## src/rtl/glcd_frame_sequencer.sv

```systemverilog
// Power-up command sequencer and framebuffer streamer for a KS0108-style 128x64 LCD.
// Emits ordered command/data write requests to a downstream bus driver over valid/ready.
module glcd_frame_sequencer #(
    parameter int unsigned AUTO_REFRESH = 0,
    parameter int unsigned START_LINE   = 0
) (
    input  logic       clk,
    input  logic       reset,
    input  logic       refresh_req,
    output logic [9:0] fb_addr,
    input  logic [7:0] fb_data,
    output logic       wr_valid,
    input  logic       wr_ready,
    output logic       wr_rs,
    output logic       wr_cs1,
    output logic       wr_cs2,
    output logic [7:0] wr_data,
    output logic       busy,
    output logic       frame_done
);

    localparam int unsigned PAGE_W = 3;
    localparam int unsigned COL_W  = 6;
    localparam int unsigned ADDR_W = 10;
    localparam int unsigned DATA_W = 8;

    localparam logic [PAGE_W-1:0] LAST_PAGE = '1;
    localparam logic [COL_W-1:0]  LAST_COL  = '1;

    localparam logic [DATA_W-1:0] CMD_DISP_ON = 8'h3F;
    localparam logic [DATA_W-1:0] CMD_LINE    = 8'hC0 | {2'b00, 6'(START_LINE)};
    localparam logic [DATA_W-1:0] CMD_PAGE    = 8'hB8;
    localparam logic [DATA_W-1:0] CMD_Y0      = 8'h40;

    typedef enum logic [2:0] {
        INIT_ON,
        INIT_LINE,
        IDLE,
        PAGE_CMD,
        Y_CMD,
        FETCH,
        LOAD,
        SEND
    } state_t;

    typedef struct packed {
        logic              rs;
        logic              cs1;
        logic              cs2;
        logic [DATA_W-1:0] data;
    } wr_req_t;

    state_t              state_q, state_d;
    logic [PAGE_W-1:0]   page_q, page_d;
    logic                half_q, half_d;
    logic [COL_W-1:0]    col_q, col_d;
    logic                pending_q, pending_d;
    wr_req_t             req_q, req_d;
    logic                valid_d;
    logic                busy_d;
    logic                done_d;

    logic                accept_c;
    logic                last_c;
    logic                want_c;
    logic                start_c;

    assign accept_c = wr_valid && wr_ready;
    assign last_c   = (page_q == LAST_PAGE) && half_q && (col_q == LAST_COL);
    assign want_c   = pending_q || refresh_req;

    // Counters concatenate directly into page*128 + half*64 + column.
    assign fb_addr  = ADDR_W'({page_q, half_q, col_q});

    assign wr_rs    = req_q.rs;
    assign wr_cs1   = req_q.cs1;
    assign wr_cs2   = req_q.cs2;
    assign wr_data  = req_q.data;

    // State register and registered outputs.
    always_ff @(posedge clk or posedge reset) begin
        if (reset) begin
            state_q    <= INIT_ON;
            page_q     <= '0;
            half_q     <= 1'b0;
            col_q      <= '0;
            pending_q  <= 1'b0;
            req_q      <= '0;
            wr_valid   <= 1'b0;
            busy       <= 1'b1;
            frame_done <= 1'b0;
        end else begin
            state_q    <= state_d;
            page_q     <= page_d;
            half_q     <= half_d;
            col_q      <= col_d;
            pending_q  <= pending_d;
            req_q      <= req_d;
            wr_valid   <= valid_d;
            busy       <= busy_d;
            frame_done <= done_d;
        end
    end

    // Next-state, counter advance and pending-request bookkeeping.
    always_comb begin
        state_d   = state_q;
        page_d    = page_q;
        half_d    = half_q;
        col_d     = col_q;
        pending_d = pending_q || (refresh_req && (state_q != IDLE));
        done_d    = 1'b0;
        start_c   = 1'b0;

        unique case (state_q)
            INIT_ON: begin
                if (accept_c) state_d = INIT_LINE;
            end
            INIT_LINE: begin
                if (accept_c) state_d = IDLE;
            end
            IDLE: begin
                if (want_c) begin
                    start_c = 1'b1;
                    state_d = PAGE_CMD;
                end
            end
            PAGE_CMD: begin
                if (accept_c) state_d = Y_CMD;
            end
            Y_CMD: begin
                if (accept_c) state_d = FETCH;
            end
            FETCH: begin
                state_d = LOAD;
            end
            LOAD: begin
                state_d = SEND;
            end
            SEND: begin
                if (accept_c) begin
                    {page_d, half_d, col_d} = {page_q, half_q, col_q} + ADDR_W'(1);
                    if (last_c) begin
                        done_d = 1'b1;
                        if ((AUTO_REFRESH != 0) || want_c) begin
                            start_c = 1'b1;
                            state_d = PAGE_CMD;
                        end else begin
                            state_d = IDLE;
                        end
                    end else if (col_q == LAST_COL) begin
                        state_d = PAGE_CMD;
                    end else begin
                        state_d = FETCH;
                    end
                end
            end
            default: begin
                state_d = INIT_ON;
            end
        endcase

        if (start_c) begin
            page_d    = '0;
            half_d    = 1'b0;
            col_d     = '0;
            pending_d = 1'b0;
        end
    end

    // Request payload decoded from the state being entered, so it is valid on entry.
    always_comb begin
        req_d       = '0;
        req_d.data  = req_q.data;
        valid_d     = 1'b0;
        busy_d      = (state_d != IDLE);

        unique case (state_d)
            INIT_ON: begin
                valid_d    = 1'b1;
                req_d.cs1  = 1'b1;
                req_d.cs2  = 1'b1;
                req_d.data = CMD_DISP_ON;
            end
            INIT_LINE: begin
                valid_d    = 1'b1;
                req_d.cs1  = 1'b1;
                req_d.cs2  = 1'b1;
                req_d.data = CMD_LINE;
            end
            PAGE_CMD: begin
                valid_d    = 1'b1;
                req_d.cs1  = !half_d;
                req_d.cs2  = half_d;
                req_d.data = CMD_PAGE | {5'b00000, page_d};
            end
            Y_CMD: begin
                valid_d    = 1'b1;
                req_d.cs1  = !half_d;
                req_d.cs2  = half_d;
                req_d.data = CMD_Y0;
            end
            FETCH, LOAD: begin
                req_d.cs1  = !half_d;
                req_d.cs2  = half_d;
            end
            SEND: begin
                valid_d    = 1'b1;
                req_d.rs   = 1'b1;
                req_d.cs1  = !half_d;
                req_d.cs2  = half_d;
                // RAM output is valid in LOAD; later SEND cycles hold the captured byte.
                if (state_q == LOAD) req_d.data = fb_data;
            end
            default: begin
                valid_d    = 1'b0;
            end
        endcase
    end

endmodule

```

## config.mk

```make
export PLATFORM = ihp-sg13g2
export DESIGN_NAME = glcd_frame_sequencer
export DESIGN_NICKNAME = d
export VERILOG_FILES = /design/src/rtl/glcd_frame_sequencer.sv
export SDC_FILE = /design/constraint.sdc
export NUM_CORES = 1
export LEC_CHECK = 0
export BUFFER_PORTS_ARGS = -buffer_cell sg13g2_buf_2
export CORE_MARGIN = 24
export CORE_UTILIZATION = 45
export DETAILED_ROUTE_END_ITERATION = 10
export PLACE_DENSITY_LB_ADDON = 0.05
export SYNTH_ARGS = -nofsm -noshare
export SYNTH_HDL_FRONTEND = slang
export SYNTH_SLANG_ARGS = --single-unit
```

## constraint.sdc

```tcl
create_clock -name clk -period 2.1 [get_ports clk]
set_input_delay 0.105 -clock clk [delete_from_list [all_inputs] [get_ports clk]]
set_output_delay 0.105 -clock clk [all_outputs]
set_load 0.1 [all_outputs]
```

Word-level counts from Yosys, hierarchy flattened

Cells that the tools add are included.

Add/subtract/negate cells: 1
Eq/ne operators: 18
Muxes and demuxes: 32
Reduce and logical (&&, ||, !) cells: 17

Operator list:

| kind                                          | number |
|---|---|
| one-hot mux 8 bit (5 select lines)            | 1 |
| two-way mux 3 bit                             | 11 |
| == test 3 bit, second input constant          | 9 |
| one-hot mux 3 bit (8 select lines)            | 1 |
| two-way mux 6 bit                             | 3 |
| two-way mux 1 bit                             | 13 |
| adder 10 x 1 -> 10 bit, second input constant | 1 |
| OR reduction 5 bit                            | 2 |
| == test 3 x 2 -> 1 bit, second input constant | 3 |
| two-way mux 8 bit                             | 1 |
| == test 3 x 1 -> 1 bit, second input constant | 2 |
| == test 6 bit, second input constant          | 1 |
| zero test 3 bit                               | 2 |
| != test 3 x 2 -> 1 bit, second input constant | 2 |
| nonzero test 5 bit                            | 1 |
| logical AND 1 bit                             | 4 |
| one-hot mux 2 bit (2 select lines)            | 1 |
| AND reduction 2 bit                           | 2 |
| nonzero test 2 bit                            | 2 |
| logical OR 1 bit                              | 2 |
| != test 2 bit, second input constant          | 1 |
| one-hot mux 1 bit (2 select lines)            | 1 |
| OR reduction 2 bit                            | 1 |
| zero test 1 bit                               | 1 |

Register bits: 28

Depth between registers and ports, before layout

Gate-level depths: netlist of the first run.

Word-level depth: 9
Depth in mapped cells: 9

Least setup slack after synthesis of the first run

OpenSTA, ideal clock, no wires.

Path kind: register -> register
Start: reg col_q[2]
End: reg req_q, in the netlist wr_data[7]
Setup time: 0.126 ns
Arrival time: 1.805 ns
Required time: 1.974 ns
Setup slack: 0.169 ns
Stages on the path, launching flop included: 8
Buffers on the path: 0
Cell sequence: dfrbpq_1 > nand4_1 > nor2_2 > a21o_1 > a22oi_1 > or4_1 > nor2_2 > mux2_1

Word-level cells in the longest chain between the ends: 8
Elaborated cells on any way between the ends: 15
Classes of those cells: eq/ne (6); mux (5); reduce/logical (4)

RTL lines:

| item                                                                 | RTL line | source |
|---|---|---|
| from (decl)                                                          | 56       | `logic [COL_W-1:0] col_q, col_d;` |
| from (signal assigned)                                               | 96       | `col_q <= col_d;` |
| == test 6 bit *                                                      | 69, 151  |  |
| two-way mux 3 bit / logical AND 1 bit (equally long branches)        | 151, 69  |  |
| two-way mux 3 bit *                                                  | 143      | `if (last_c) begin` |
| two-way mux 3 bit *                                                  | 141      | `if (accept_c) begin` |
| one-hot mux 3 bit (8 select lines) *                                 | 115      | `unique case (state_q)` |
| == test 3 bit (tied with other cells)                                | 178      | `unique case (state_d)` |
| nonzero test 5 bit (no line) / != test 2 bit (equally long branches) | --       |  |
| AND reduction 2 bit (no line)                                        | --       |  |
| to (signal assigned)                                                 | 98       | `req_q <= req_d;` |
| to (decl)                                                            | 58       | `wr_req_t req_q, req_d;` |

Every way passes the cells marked *; elsewhere a longest branch is shown, timed or not.
A chain may end at the register's enable or synchronous reset.

Worst setup path in the final report of the first run

Start: reg col_q[2]
End: reg req_q, in the netlist wr_data[6]

The elaborated chain is that of the path after synthesis.

==> impl.org, run 1 <==
** Logic synthesis
- For this run, the number of Yosys warnings is 1.
- Summed over all instances, the cell type with the most area after synthesis is dfrbpq_1.
- Sequential area share after synthesis :: 48.8%
- Total standard cell area after synthesis :: ~2800 µm²
- Number of nets in the synthesized netlist :: 189
- In the synthesized netlist the dominant register cell turns out to be dfrbpq_1.
- Largest cells by area after synthesis :: dfrbpq_1 (49%), nand2_1 (4.9%), nor2_1 (4.4%)
- In this run, distinct cell masters in the synthesized netlist total 30.
- By count the netlist is led by dfrbpq_1 (28), nand2_1 (19), nor2_1 (17), inv_1 (13).
- Of the post-synthesis cell area, the dominant cell type holds between 40% and 50%.
- Avg Inst Size Synth :: roughly 16 µm²
- Counting flops and latches in the post-synthesis netlist gives 28.
- Number of standard cells after synthesis :: around 180
- Top-count cell post-synth :: dfrbpq_1

** Timing
- The number of failing hold endpoints at the final stage came to 0.
- The number of pins exceeding their max-slew limit in the final report is 0.
- At the pin with the least slew margin, the transition time is 347 ps.
- The number of max-fanout violations in the final report was 0.
- Max Clock Freq :: 566 MHz
- Post-Route Setup TNS :: 0 ps
- Setup repair after global routing left no endpoint under its margin.
- Finish-stage setup viols :: 0
- The smallest clock period supported by the final layout is computed as between 1500 and 2000 ps.
- Max-Slew Margin vs Limit :: 86.2%
- Clock Skew :: ~4.6 ps
- Tcrit/Tclk final :: between 80% and 90%

** Outcome
- The flow ran to the end, and the final reports show no timing, DRC or antenna violations.

** Route
- Routed vias/inst :: 6.16
- Drt pass-1 iters :: 4
- Antenna-violating nets left :: 0
- In this run, the number of DRC markers left after iteration 0 of detailed routing was 91.
- Wires add up to ~5.7 mm.
- Detailed-route wire length per cell :: ~25 µm
- Residual DRC count :: 0
- Number of vias after detailed routing :: roughly 1.4k

** Clock tree
- Clock buffer depth :: 2
- The H-tree was split into 2 levels.
- Inserted Clock Buffers :: 5
- TritonCTS built the clock tree.
- CTS placed an instance of buf_4 at the clock tree root.
- Worst-skew pair later-pin latency :: around 200 ps
- In this run, post-CTS repair resized a total of 0 instances.
- Post-CTS Hold Fix Bufs :: 0
- Count of buffers added by post-CTS timing repair for setup :: 0
- Clock slew at reported path FFs :: 50 ps
- Clock tree synthesis found a total of 28 sinks.

** Placed design
- Including well taps, the total number of placed cells is 217.
- Half-perimeter wire length of the detailed placement result :: approximately 4.5 mm
- Count of port buffers added during placement :: 35
- Final estimated routing congestion in global placement :: 0.496

** Worst setup path
- List of cells traversed by the critical path :: nand4_1 > nor2_2 > a21oi_2 > nor3_1 > nor2_1 > o21ai_1 > a21o_1
- Required time of the worst setup path :: approximately 2200 ps
- Category of the worst setup path launch point :: register
- Largest fanout of any net on the critical path :: 8
- Delay-heaviest family, CP :: simple AND/OR/NAND/NOR gates
- Crit path kind :: register to register
- Worst reg-to-reg setup slack :: roughly 330 ps
- Critical-path cell with the highest stage delay :: nand4_1
- For this run, the slowest stage of the critical path takes between 300 and 400 ps.
- The worst setup path is captured at a register.
- Together, buffers and inverters on the worst path number 0.
- Endpoint arrival time on the critical path :: 1850 ps

** Floorplanning
- The die covers between 15000 and 20000 µm².
- During tapcell insertion the tool placed 0 well taps.
- Initial Util :: a little under half
- Horizontal die dimension :: 127 µm
- The floorplan has 20 rows.
- Floorplan die height :: roughly 130 µm
- Placeable core area :: between 5000 and 6000 µm²
- I/O Pins :: 36

** Cells and area
- Fraction of final layout cells with drive strength greater than 1 :: between 20 and 25%
- From synthesis to final layout, the design area changed by 15.2%.
- Net count reported at finish :: about 240
- Number of standard cells in the layout, taps in and fillers out :: approximately 220
- At the end of the flow the core is filled with cells to 54.4%.
- Antenna diode instance count :: 0

** Power
- Leak pwr :: about 190 nW
- Tot Pwr :: ~2.3 mW
- Across the VDD grid, the largest voltage drop is around 0.0057 V.
- P per Cell Area :: 720 nW/µm²

** Global route
- Global-route wire length before repair :: 8.98 mm
- In the global route stage, overall resource usage came out at around 5.1%.
- Global route total overflow :: 0
- Entering global routing, the biggest net connects 9 pins.
- The number of antenna violations at the first check in global routing is 0.
- Number of global-route vias before repair :: between 1k and 1.5k

** Flow run
- Across the run, the number of max-cap violations was 0.

** Hold path
- The worst hold path belongs to the class input port to register.
[logic make-up after synthesis]
kind of cell	share of synthesized area (%)
buf+inv	4.71
mux	3.23
flops	48.8
simple gates	25.7
xor+xnor	5.16
compound gates	12.4
[cells in the final DEF, fill, tap and decap left out]
| cell | instances |
|---|---|
| o21ai_1 | 10 |
| a21oi_1 | 6 |
| a22oi_1 | 10 |
| or2_1 | 1 |
| xor2_1 | 5 |
| inv_4 | 1 |
| or4_2 | 1 |
| nand2b_1 | 4 |
| or2_2 | 1 |
| or3_1 | 1 |
| mux2_1 | 5 |
| inv_1 | 13 |
| buf_4 | 5 |
| a221oi_1 | 2 |
| buf_1 | 11 |
| or4_1 | 1 |
| inv_2 | 1 |
| xnor2_1 | 5 |
| nor4_1 | 4 |
| buf_2 | 35 |
| and4_1 | 2 |
| a21o_1 | 3 |
| and2_1 | 4 |
| nand2_1 | 19 |
| nor3_1 | 8 |
| nand3_1 | 5 |
| a21oi_2 | 2 |
| nor2_2 | 3 |
| nor2_1 | 17 |
| and3_1 | 2 |
| nand4_1 | 7 |
| dfrbpq_1 | 28 |
[report_power, final]
group          internal, mW  total, mW  switching [mW]
sequential            0.949       1.03          0.0838
combinational         0.279       1.10           0.819
clock                0.0882      0.200           0.111
[layer usage]
layer	routed length [µm]	share of wire, %	global-route usage, %	up-vias
Metal2	3080	54	13.0	615
Metal3	2480	44	7.68	20
Metal5	0	0	0	-
Metal1	-	-	-	732
Metal4	97	1.7	0.146	0
[tightest hold or removal path: cells and delay by family]
| kind | cells | cell delay (ps) |
|---|---|---|
| buffers and inverters | 1 | 60 |
| AOI/OAI and AO/OA | 2 | 140 |
[per-stage QoR]
stage,cell area (µm²),hold slack [ps],worst slack (ps)
after floorplan,2810,269,169
after global placement,3170,291,419
after detailed placement,3170,283,339
after CTS,3240,127,334
after global routing,3240,136,163
final,3240,137,334
[state kept, by name (all words and copies together), names as in the netlist]
signal / count
wr_cs1: 1
state_q: 3
wr_rs: 1
page_q: 3
col_q: 6
pending_q: 1
half_q: 1
busy: 1
wr_valid: 1
wr_cs2: 1
wr_data: 8
frame_done: 1
[final cells by class]
type,count,area [µm²]
Multi-Input combinational cell,128,1310
Fill cell,330,2710
Inverter,15,88.9
Clock buffer,5,72.6
Timing Repair Buffer,46,397
Sequential cell,28,1370
[final timing paths]
kind,startpoint,end,depth (start not counted)
max,col_q[2],wr_data[6],7
min,fb_data[5],wr_data[5],3
max reg2reg,col_q[2],wr_data[6],7
min reg2reg,wr_data[0],wr_data[0],2
max in group asynchronous,reset,wr_data[7],3
min in group asynchronous,reset,page_q[1],2
(Power assumes the default switching activity.)
==> run 2, diff against run 1 <==
--- a/config.mk
+++ b/config.mk
@@ -5,6 +5,7 @@
 export SDC_FILE = /design/constraint.sdc
 export NUM_CORES = 1
 export LEC_CHECK = 0
+export ABC_AREA = 1
 export BUFFER_PORTS_ARGS = -buffer_cell sg13g2_buf_2
 export CORE_MARGIN = 24
 export CORE_UTILIZATION = 45
==> constraint.sdc (replaced) <==
create_clock -name clk -period 1.7 [get_ports clk]
set_input_delay 0.085 -clock clk [delete_from_list [all_inputs] [get_ports clk]]
set_output_delay 0.085 -clock clk [all_outputs]
set_load 0.1 [all_outputs]
==> run 2 against run 1 <==
Net effect: combinational power grew 44%; synthesized area shrank 3.9%; sequential share of layout area grew 1.7 points; wire length shrank 3.5%; non-clock buffer count shrank 7; largest cell class unchanged; critical path type unchanged; cell count grew 4.5%; maximum frequency grew 26%; count of clock-buffer cells in the layout is the same; sequential power grew 24%; utilization grew 1.7 points; via count shrank 3.5%.
==> impl.org, run 2 <==
** Outcome
- Status :: finished clean

** Floorplanning
- The floorplan step defined a die boundary enclosing about 16000 µm².
- Floorplan die height :: 126 µm
- Row cnt :: 19
- Horizontal die dimension :: 126 µm
- Tap cells :: 0
- Placeable core area :: approximately 5600 µm²
- The initial utilization of the core area, before any placement, comes to about half.
- I/O Pins :: 36

** Logic synthesis
- Top-count cell post-synth :: nand2_1
- Top FF cell, synth :: dfrbpq_1
- Largest cells by area after synthesis :: dfrbpq_1 (51%), nand2_1 (9.1%), nor2_1 (7.8%)
- Summing every instance area after synthesis gives between 2000 and 3000 µm².
- A synthesized cell averages between 10 and 15 µm².
- Summed over all instances, the cell type with the most area after synthesis is dfrbpq_1.
- Number of synthesized register bits :: 28
- Number of nets in the synthesized netlist :: 201
- Most instantiated cells after synthesis :: nand2_1 (34), nor2_1 (29), dfrbpq_1 (28), inv_1 (23), nand3_1 (12)
- Sequential area share after synthesis :: between 50% and 60%
- Synthesis handed over a netlist of 189 instances.
- Summed over its instances, the top area cell type makes up approximately 51% of the synthesized netlist area.
- Count of distinct cell types in the synthesized netlist :: 21
- For this run, the number of Yosys warnings is 1.

** Power
- The internal portion of the total power is 1.71 mW.
- The completed layout was analyzed and its total power is about 3.1 mW.
- Maximum ir drop on the vdd rail :: roughly 0.0056 V
- In this run, flip-flops and latches consume 41.1% of the power.
- Of the total power, the share spent switching nets is between 40 and 50%.
- For this design the total switching power over the nets is 1.40 mW.
- Combinational logic burns between 50% and 60% of the power.
- Part of the total power dissipated in the clock network :: under 10%
- P per Cell Area :: around 1000 nW/µm²
- For this design the static power due to leakage is ~160 nW.

** Cells and area
- The finished layout holds between 200 and 250 standard cells, fillers aside.
- Register area :: about 1400 µm²
- Most used cells in the layout excluding fill and tap cells :: buf_2 (35), nand2_1 (34), nor2_1 (29)
- The layout has roughly 340 filler cells.
- Multi-input combinational cell area :: about 1200 µm²
- Net count reported at finish :: 246
- The post-route netlist has roughly 28% of its cells at a drive strength greater than 1.
- The library cell used most frequently in the layout, excluding fill and tap cells, is buf_2.
- Area growth from synthesis to layout :: 15.2%
- The number of antenna diodes in the final layout is 0.
- Number of flip-flops in the largest register :: 8

** Route
- The detailed router put a total of 2.93 mm of wire on Metal2.
- Number of vias after detailed routing :: around 1.3k
- Detailed Route WL :: approximately 5.5 mm
- Dividing the detail-routed wire length by the instance count gives about 24 µm.
- In the detailed route, the total length drawn on Metal4 is around 94 µm.
- Residual DRC count :: 0
- The detail route stage leaves a number of antenna-violating nets equal to 0.
- The first routing iteration left 53 violations.
- The first detailed-routing pass ran for 4 iterations.
- Detailed-routed wire length on Metal3 :: between 2 and 2.5 mm
- Routed vias/inst :: between 5 and 6

** Timing
- The final critical path takes up 82.4% of the cycle.
- The number of pins exceeding their max-slew limit in the final report came to 0.
- Subtracting the final worst setup slack from the clock period gives around 1400 ps.
- Clock Skew :: roughly 5.6 ps
- For the pin with the worst max-slew slack, the measured transition is between 200 and 250 ps.
- Derived from the worst setup path, the maximum achievable clock frequency is ~710 MHz.
- Number of max-fanout violations in the final report :: 0
- After routing, the total negative slack on setup checks comes to 0 ps.
- Finish-stage setup viols :: 0
- In this run the tightest slew margin relative to its limit is around 90%.
- Hold timing on the final database bottoms out at a slack of 92.4 ps.
- The number of failing hold endpoints at the final stage was 0.
- RSZ-0062 raised after global routing :: no
- Setup slack on the critical path of the routed design comes to roughly 300 ps.

** Clock tree
- Worst-skew pair later-pin latency :: roughly 200 ps
- The cell sitting at the root of the clock tree is a buf_4.
- After clock tree synthesis, the flow added hold-fix buffers numbering 0.
- TritonCTS built the clock tree.
- Once the clock tree was built, the setup fixing pass inserted 0 buffers.
- Inserted Clock Buffers :: 5
- After clock tree synthesis, the repair step resized 0 gates.
- For this design, the sink count on the clock tree is 28.
- Clock-pin slew was measured on the worst setup and hold paths at 50 ps.
- Clock buffer depth :: 2
- H-tree lvl count :: 2

** Placed design
- The HPWL after detailed placement is approximately 4.5 mm.
- During placement, the flow inserted port buffers numbering 35.
- Post-Place Cells :: around 230
- Final estimated routing congestion in global placement :: approximately 0.49
- OpenSTA, run right after detailed placement, puts the worst setup slack at slightly below 300 ps.

** Global route
- GRT Total Usage :: roughly 5%
- Global route total overflow :: 0
- The first global-routing pass estimated 8.84 mm of wire.
- The number of antenna violations at the first check in global routing was 0.
- Number of global-route vias before repair :: between 1k and 1.5k
- Entering global routing, the biggest net connects 9 pins.

** Worst setup path
- Critical path launch point :: state_q[0]
- The critical path is of the register to register type.
- Terminus of the critical flop-to-flop path :: wr_data[3]
- Worst r2r path cells :: 9
- The most critical setup path has its endpoint at wr_data[3].
- Of all nets on the critical path, the largest fanout is 6.
- Critical R2R Launch :: state_q[0]
- STA classifies the critical path startpoint as a register.
- At the worst endpoint, the required time is approximately 1800 ps.
- Across all register-to-register paths, the minimum setup slack is about 300 ps.
- Endpoint arrival time on the critical path :: approximately 1500 ps
- Endpoint class of the critical path :: register

** Flow run
- Across the run, the number of max-cap violations was 0.

** Hold path
- Tightest Hold Check Type :: input port to register
[run 2: cell count changes after synthesis, moves of 7 or more]
cell | before | now
nor2_1 | 17 | 29
nand2_1 | 19 | 34
nand4_1 | 7 | 0
nand2_2 | 0 | 8
nor2b_1 | 0 | 7
inv_1 | 13 | 23
a22oi_1 | 10 | 1
nand3_1 | 5 | 12
[run 2: logic make-up after synthesis]
family / synth area share (%)
XOR/XNOR: 0.537
flip-flops: 50.7
buffers and inverters: 5.70
AND/OR/NAND/NOR: 36.2
AO/OA/AOI/OAI: 6.84
[run 2: final cells by class]
| class | count | share of cell area [%] |
|---|---|---|
| flip-flops and latches | 28 | 44.0 |
| multi-input cells | 134 | 37.8 |
| clock buffers | 5 | 2.33 |
| repair buffers | 39 | 11.1 |
| inverters | 26 | 4.72 |
[run 2: worst max-delay path, cell delays in order, from the launching register on]
cell      delay (ps)
dfrbpq_1         240
nand3_1          140
nor2_2           140
nand3_1          180
nand3_1          120
nand2_2           80
nand2_2           50
nand2b_2          80
nor2_2           140
a21oi_1          100
[run 2: worst min-delay path by stage]
stage | startpoint | endpoint | cells after the start
floorplan | refresh_req | pending_q | 2
global placement | wr_data[6] | wr_data[6] | 2
detailed placement | wr_data[6] | wr_data[6] | 2
CTS | refresh_req | pending_q | 3
global route | refresh_req | pending_q | 3
finish | refresh_req | pending_q | 3
[run 2: per-stage QoR]
step	instance area [µm²]	util, %
floorplan	2700	-
detailed placement	3040	54.8
global route	3120	56.1
finish	3120	56.1
CTS	3120	56.1
global placement	3040	54.8
[run 2: power by group through the flow]
| stage | Sequential (mW) | Clock [mW] | Combinational (mW) |
|---|---|---|---|
| finish | 1.28 | 0.248 | 1.58 |
| detailed placement | 1.29 | 0 | 1.60 |
| global placement | 1.29 | 0 | 1.57 |
| CTS | 1.28 | 0.256 | 1.60 |
| global route | 1.30 | 0.281 | 1.71 |
| floorplan | 1.88 | 0 | 0.660 |
[run 2: per-layer routing]
layer   track usage, %  share of wire (%)  up-vias
Metal1               -                  -      705
Metal2            12.5                 54      586
Metal3            8.03                 45       28
Metal4          0.0589                1.7        0
Metal5               0                  0        -
==> run 3, diff against run 2 <==
==> constraint.sdc (replaced) <==
create_clock -name clk -period 1.29 [get_ports clk]
set_input_delay 0.0645 -clock clk [delete_from_list [all_inputs] [get_ports clk]]
set_output_delay 0.0645 -clock clk [all_outputs]
set_load 0.1 [all_outputs]
==> run 3 against run 2 <==
Net effect: setup slack worse by 300 ps; largest power group unchanged; highest routed layer unchanged; utilization is 6.5 points higher; cell count is 16% higher; critical endpoint is now wr_data[5]; global-route usage hardly changed; largest cell class unchanged; power is 43% higher; register-to-register slack worse by 300 ps.
==> impl.org, run 3 (synthesis gave the netlist of run 2 again) <==
** Floorplanning
- Tap cells :: 0
- The die covers 15800 µm².
- The total area inside the core boundary comes to 5550 µm².
- I/O Pins :: 36
- Floorplan die height :: approximately 130 µm
- Horizontal die dimension :: between 100 and 150 µm
- Initial Util :: between 40% and 50%
- After floorplanning, the core was divided into 19 placement rows.

** Timing
- Subtracting the final worst setup slack from the clock period gives ~1300 ps.
- Static timing analysis puts the maximum clock frequency at between 700 and 800 MHz.
- Across the routed clock network, the largest skew measured is 6.93 ps.
- Headroom to the max-slew limit came out at between 90 and 100%.
- For the pin with the worst max-slew slack, the measured transition is 225 ps.
- The number of pins exceeding their max-slew limit in the final report came to 0.
- Worst Slack Setup Final :: just under 4 ps
- Tcrit/Tclk final :: 99.7%
- Setup repair after global routing could not meet its margin everywhere.
- Setup violations remaining at the end of the flow were counted as 0.
- Count of final hold-check violations :: 0
- Number of max-fanout violations in the final report :: 0
- Post-Route Hold Slack :: approximately 72 ps
- Post-Route Setup TNS :: 0 ps

** Global route
- Number of global-route vias before repair :: between 1k and 1.5k
- Global route total overflow :: 0
- Global-route wire length before repair :: about 8.6 mm
- Global routing used a little over 5% of the available tracks across all layers.
- The number of antenna violations at the first check in global routing was 0.
- Maximum number of pins on one net before global-route repair :: 9

** Clock tree
- Clock-pin slew was measured on the worst setup and hold paths at 50 ps.
- The number of hold buffers added after CTS was 0.
- Root buffer cell :: buf_4
- Clock buffer depth :: 2
- Number of sinks on the clock net :: 28
- The later pin in the worst-skew pair is clocked with a latency of 210 ps.
- TritonCTS built the clock tree.
- Counting the buffers created by CTS gives 5.
- H-tree lvl count :: 2

** Hold path
- Worst hold path cell count :: 3
- The worst hold path belongs to the class input port to register.

** Power
- Across the VDD grid, the largest voltage drop is between 0.009 and 0.01 V.
- Summed over all cells, the static leakage comes to around 140 nW.
- Tot Pwr :: 4.46 mW
- Power spread over the standard cell area amounts to roughly 1300 nW/µm².

** Cells and area
- The register with the most flip-flops in the layout has 8 of them.
- Of the cells placed in the final design, the portion with a size suffix greater than 1 is a little over a third.
- Fillers :: between 300 and 400
- Area growth from synthesis to layout :: 28.6%
- In the final design database the tool counted 280 nets.
- Layout Utilization :: 62.6%
- Antenna diode instance count :: 0
- Leaving out fill and tap cells, the most frequent cells in the layout are buf_1 (38), buf_2 (38), nand2_1 (30).

** Placed design
- Count of port buffers added during placement :: 35
- Setup WS pre-CTS :: -25.5 ps
- Final estimated routing congestion in global placement :: about 0.49
- Half-perimeter wire length of the detailed placement result :: ~4.5 mm

** Worst setup path
- Endpoint arrival time on the critical path :: 1370 ps
- For the worst setup path, the data required time is 1380 ps.
- Of all nets on the critical path, the largest fanout is 5.
- Category of the worst setup path launch point :: register
- Worst r2r path cells :: 8
- On the worst path, the slowest cell contributes a delay of 200 ps.
- Crit path kind :: register to register
- Walking the worst path, the cells encountered are nand2_2 > buf_1 > nand2_1 > a21oi_2 > nand3_1 > xnor2_1 > nor2_2 > a21oi_1.
- STA classifies the critical path endpoint as a register.
- For this design, the slowest cell found on the critical path is dfrbpq_2.

** Route
- Detailed Route WL :: 5.79 mm
- The detailed router placed ~1.5k vias in this run.
- After detailed routing, the number of remaining DRC violations is 0.
- Antenna-violating nets left :: 0
- Detailed-route wire length per cell :: around 22 µm
- The first detailed-routing pass took 5 iterations.
- Dividing the detail-routed via count by the number of cells gives between 5 and 6.
- For this block, the initial DRC count from the detailed router was around 120.

** Flow run
- The tool flagged a number of max-cap violations equal to 0.

** Outcome
- Status :: finished clean
==> run 3: repair_timing <==
action                                  4_1_cts  5_1_grt
resized for setup                             2       17
setup buffers                                 8       17
cloned                                        0        0
pin swaps                                     5       17
endpoints found under the setup margin        6       16
==> run 3: power breakdown <==
part / internal, mW / total [mW] / switching (mW)
clock network: 0.170 / 0.360 / 0.190
logic: 0.710 / 2.38 / 1.67
registers: 1.60 / 1.72 / 0.115
total: 2.48 / 4.46 / 1.98
==> run 3: critical path, delay by kind of cell (launching register included) <==
kind | cells | cell delay [ps]
simple gates | 4 | 470
compound gates | 2 | 210
flops | 1 | 200
xor+xnor | 1 | 190
buf+inv | 1 | 100
==> run 3: layout make-up <==
class	instances	area, µm²	area share (%)
Timing Repair Buffer	73	599	17.2
Sequential cell	28	1400	40.1
Multi-Input combinational cell	134	1240	35.6
Inverter	26	149	4.28
Clock buffer	8	94.3	2.71
==> run 3: per-layer routing <==
metal   wire length (µm)  GRT usage (%)  vias up  share of wire [%]
Metal3              2530           7.92       49                 44
Metal4               249              0        0                4.3
Metal1                 -              -      772                  -
Metal5                 0              0        -                  0
Metal2              3010           12.8      647                 52
==> run 3: metrics by stage <==
| step | instance area [µm²] | cells |
|---|---|---|
| final | 3480 | 269 |
| after floorplan | 2730 | 189 |
| after global placement | 3140 | 237 |
| after CTS | 3290 | 253 |
| after detailed placement | 3140 | 237 |
| after global routing | 3480 | 269 |
==> run 3: path summary, 6_finish.rpt <==
| kind | from | endpoint | slack, ps |
|---|---|---|---|
| hold reg to reg | wr_data[6] | wr_data[6] | 300 |
| min in group asynchronous | reset | wr_data[2] | 230 |
| setup / recovery | wr_valid | wr_data[5] | 4 |
| hold / removal | fb_data[7] | wr_data[7] | 70 |
| setup reg to reg | wr_valid | wr_data[5] | 4 |
| max in group asynchronous | reset | col_q[4] | 760 |
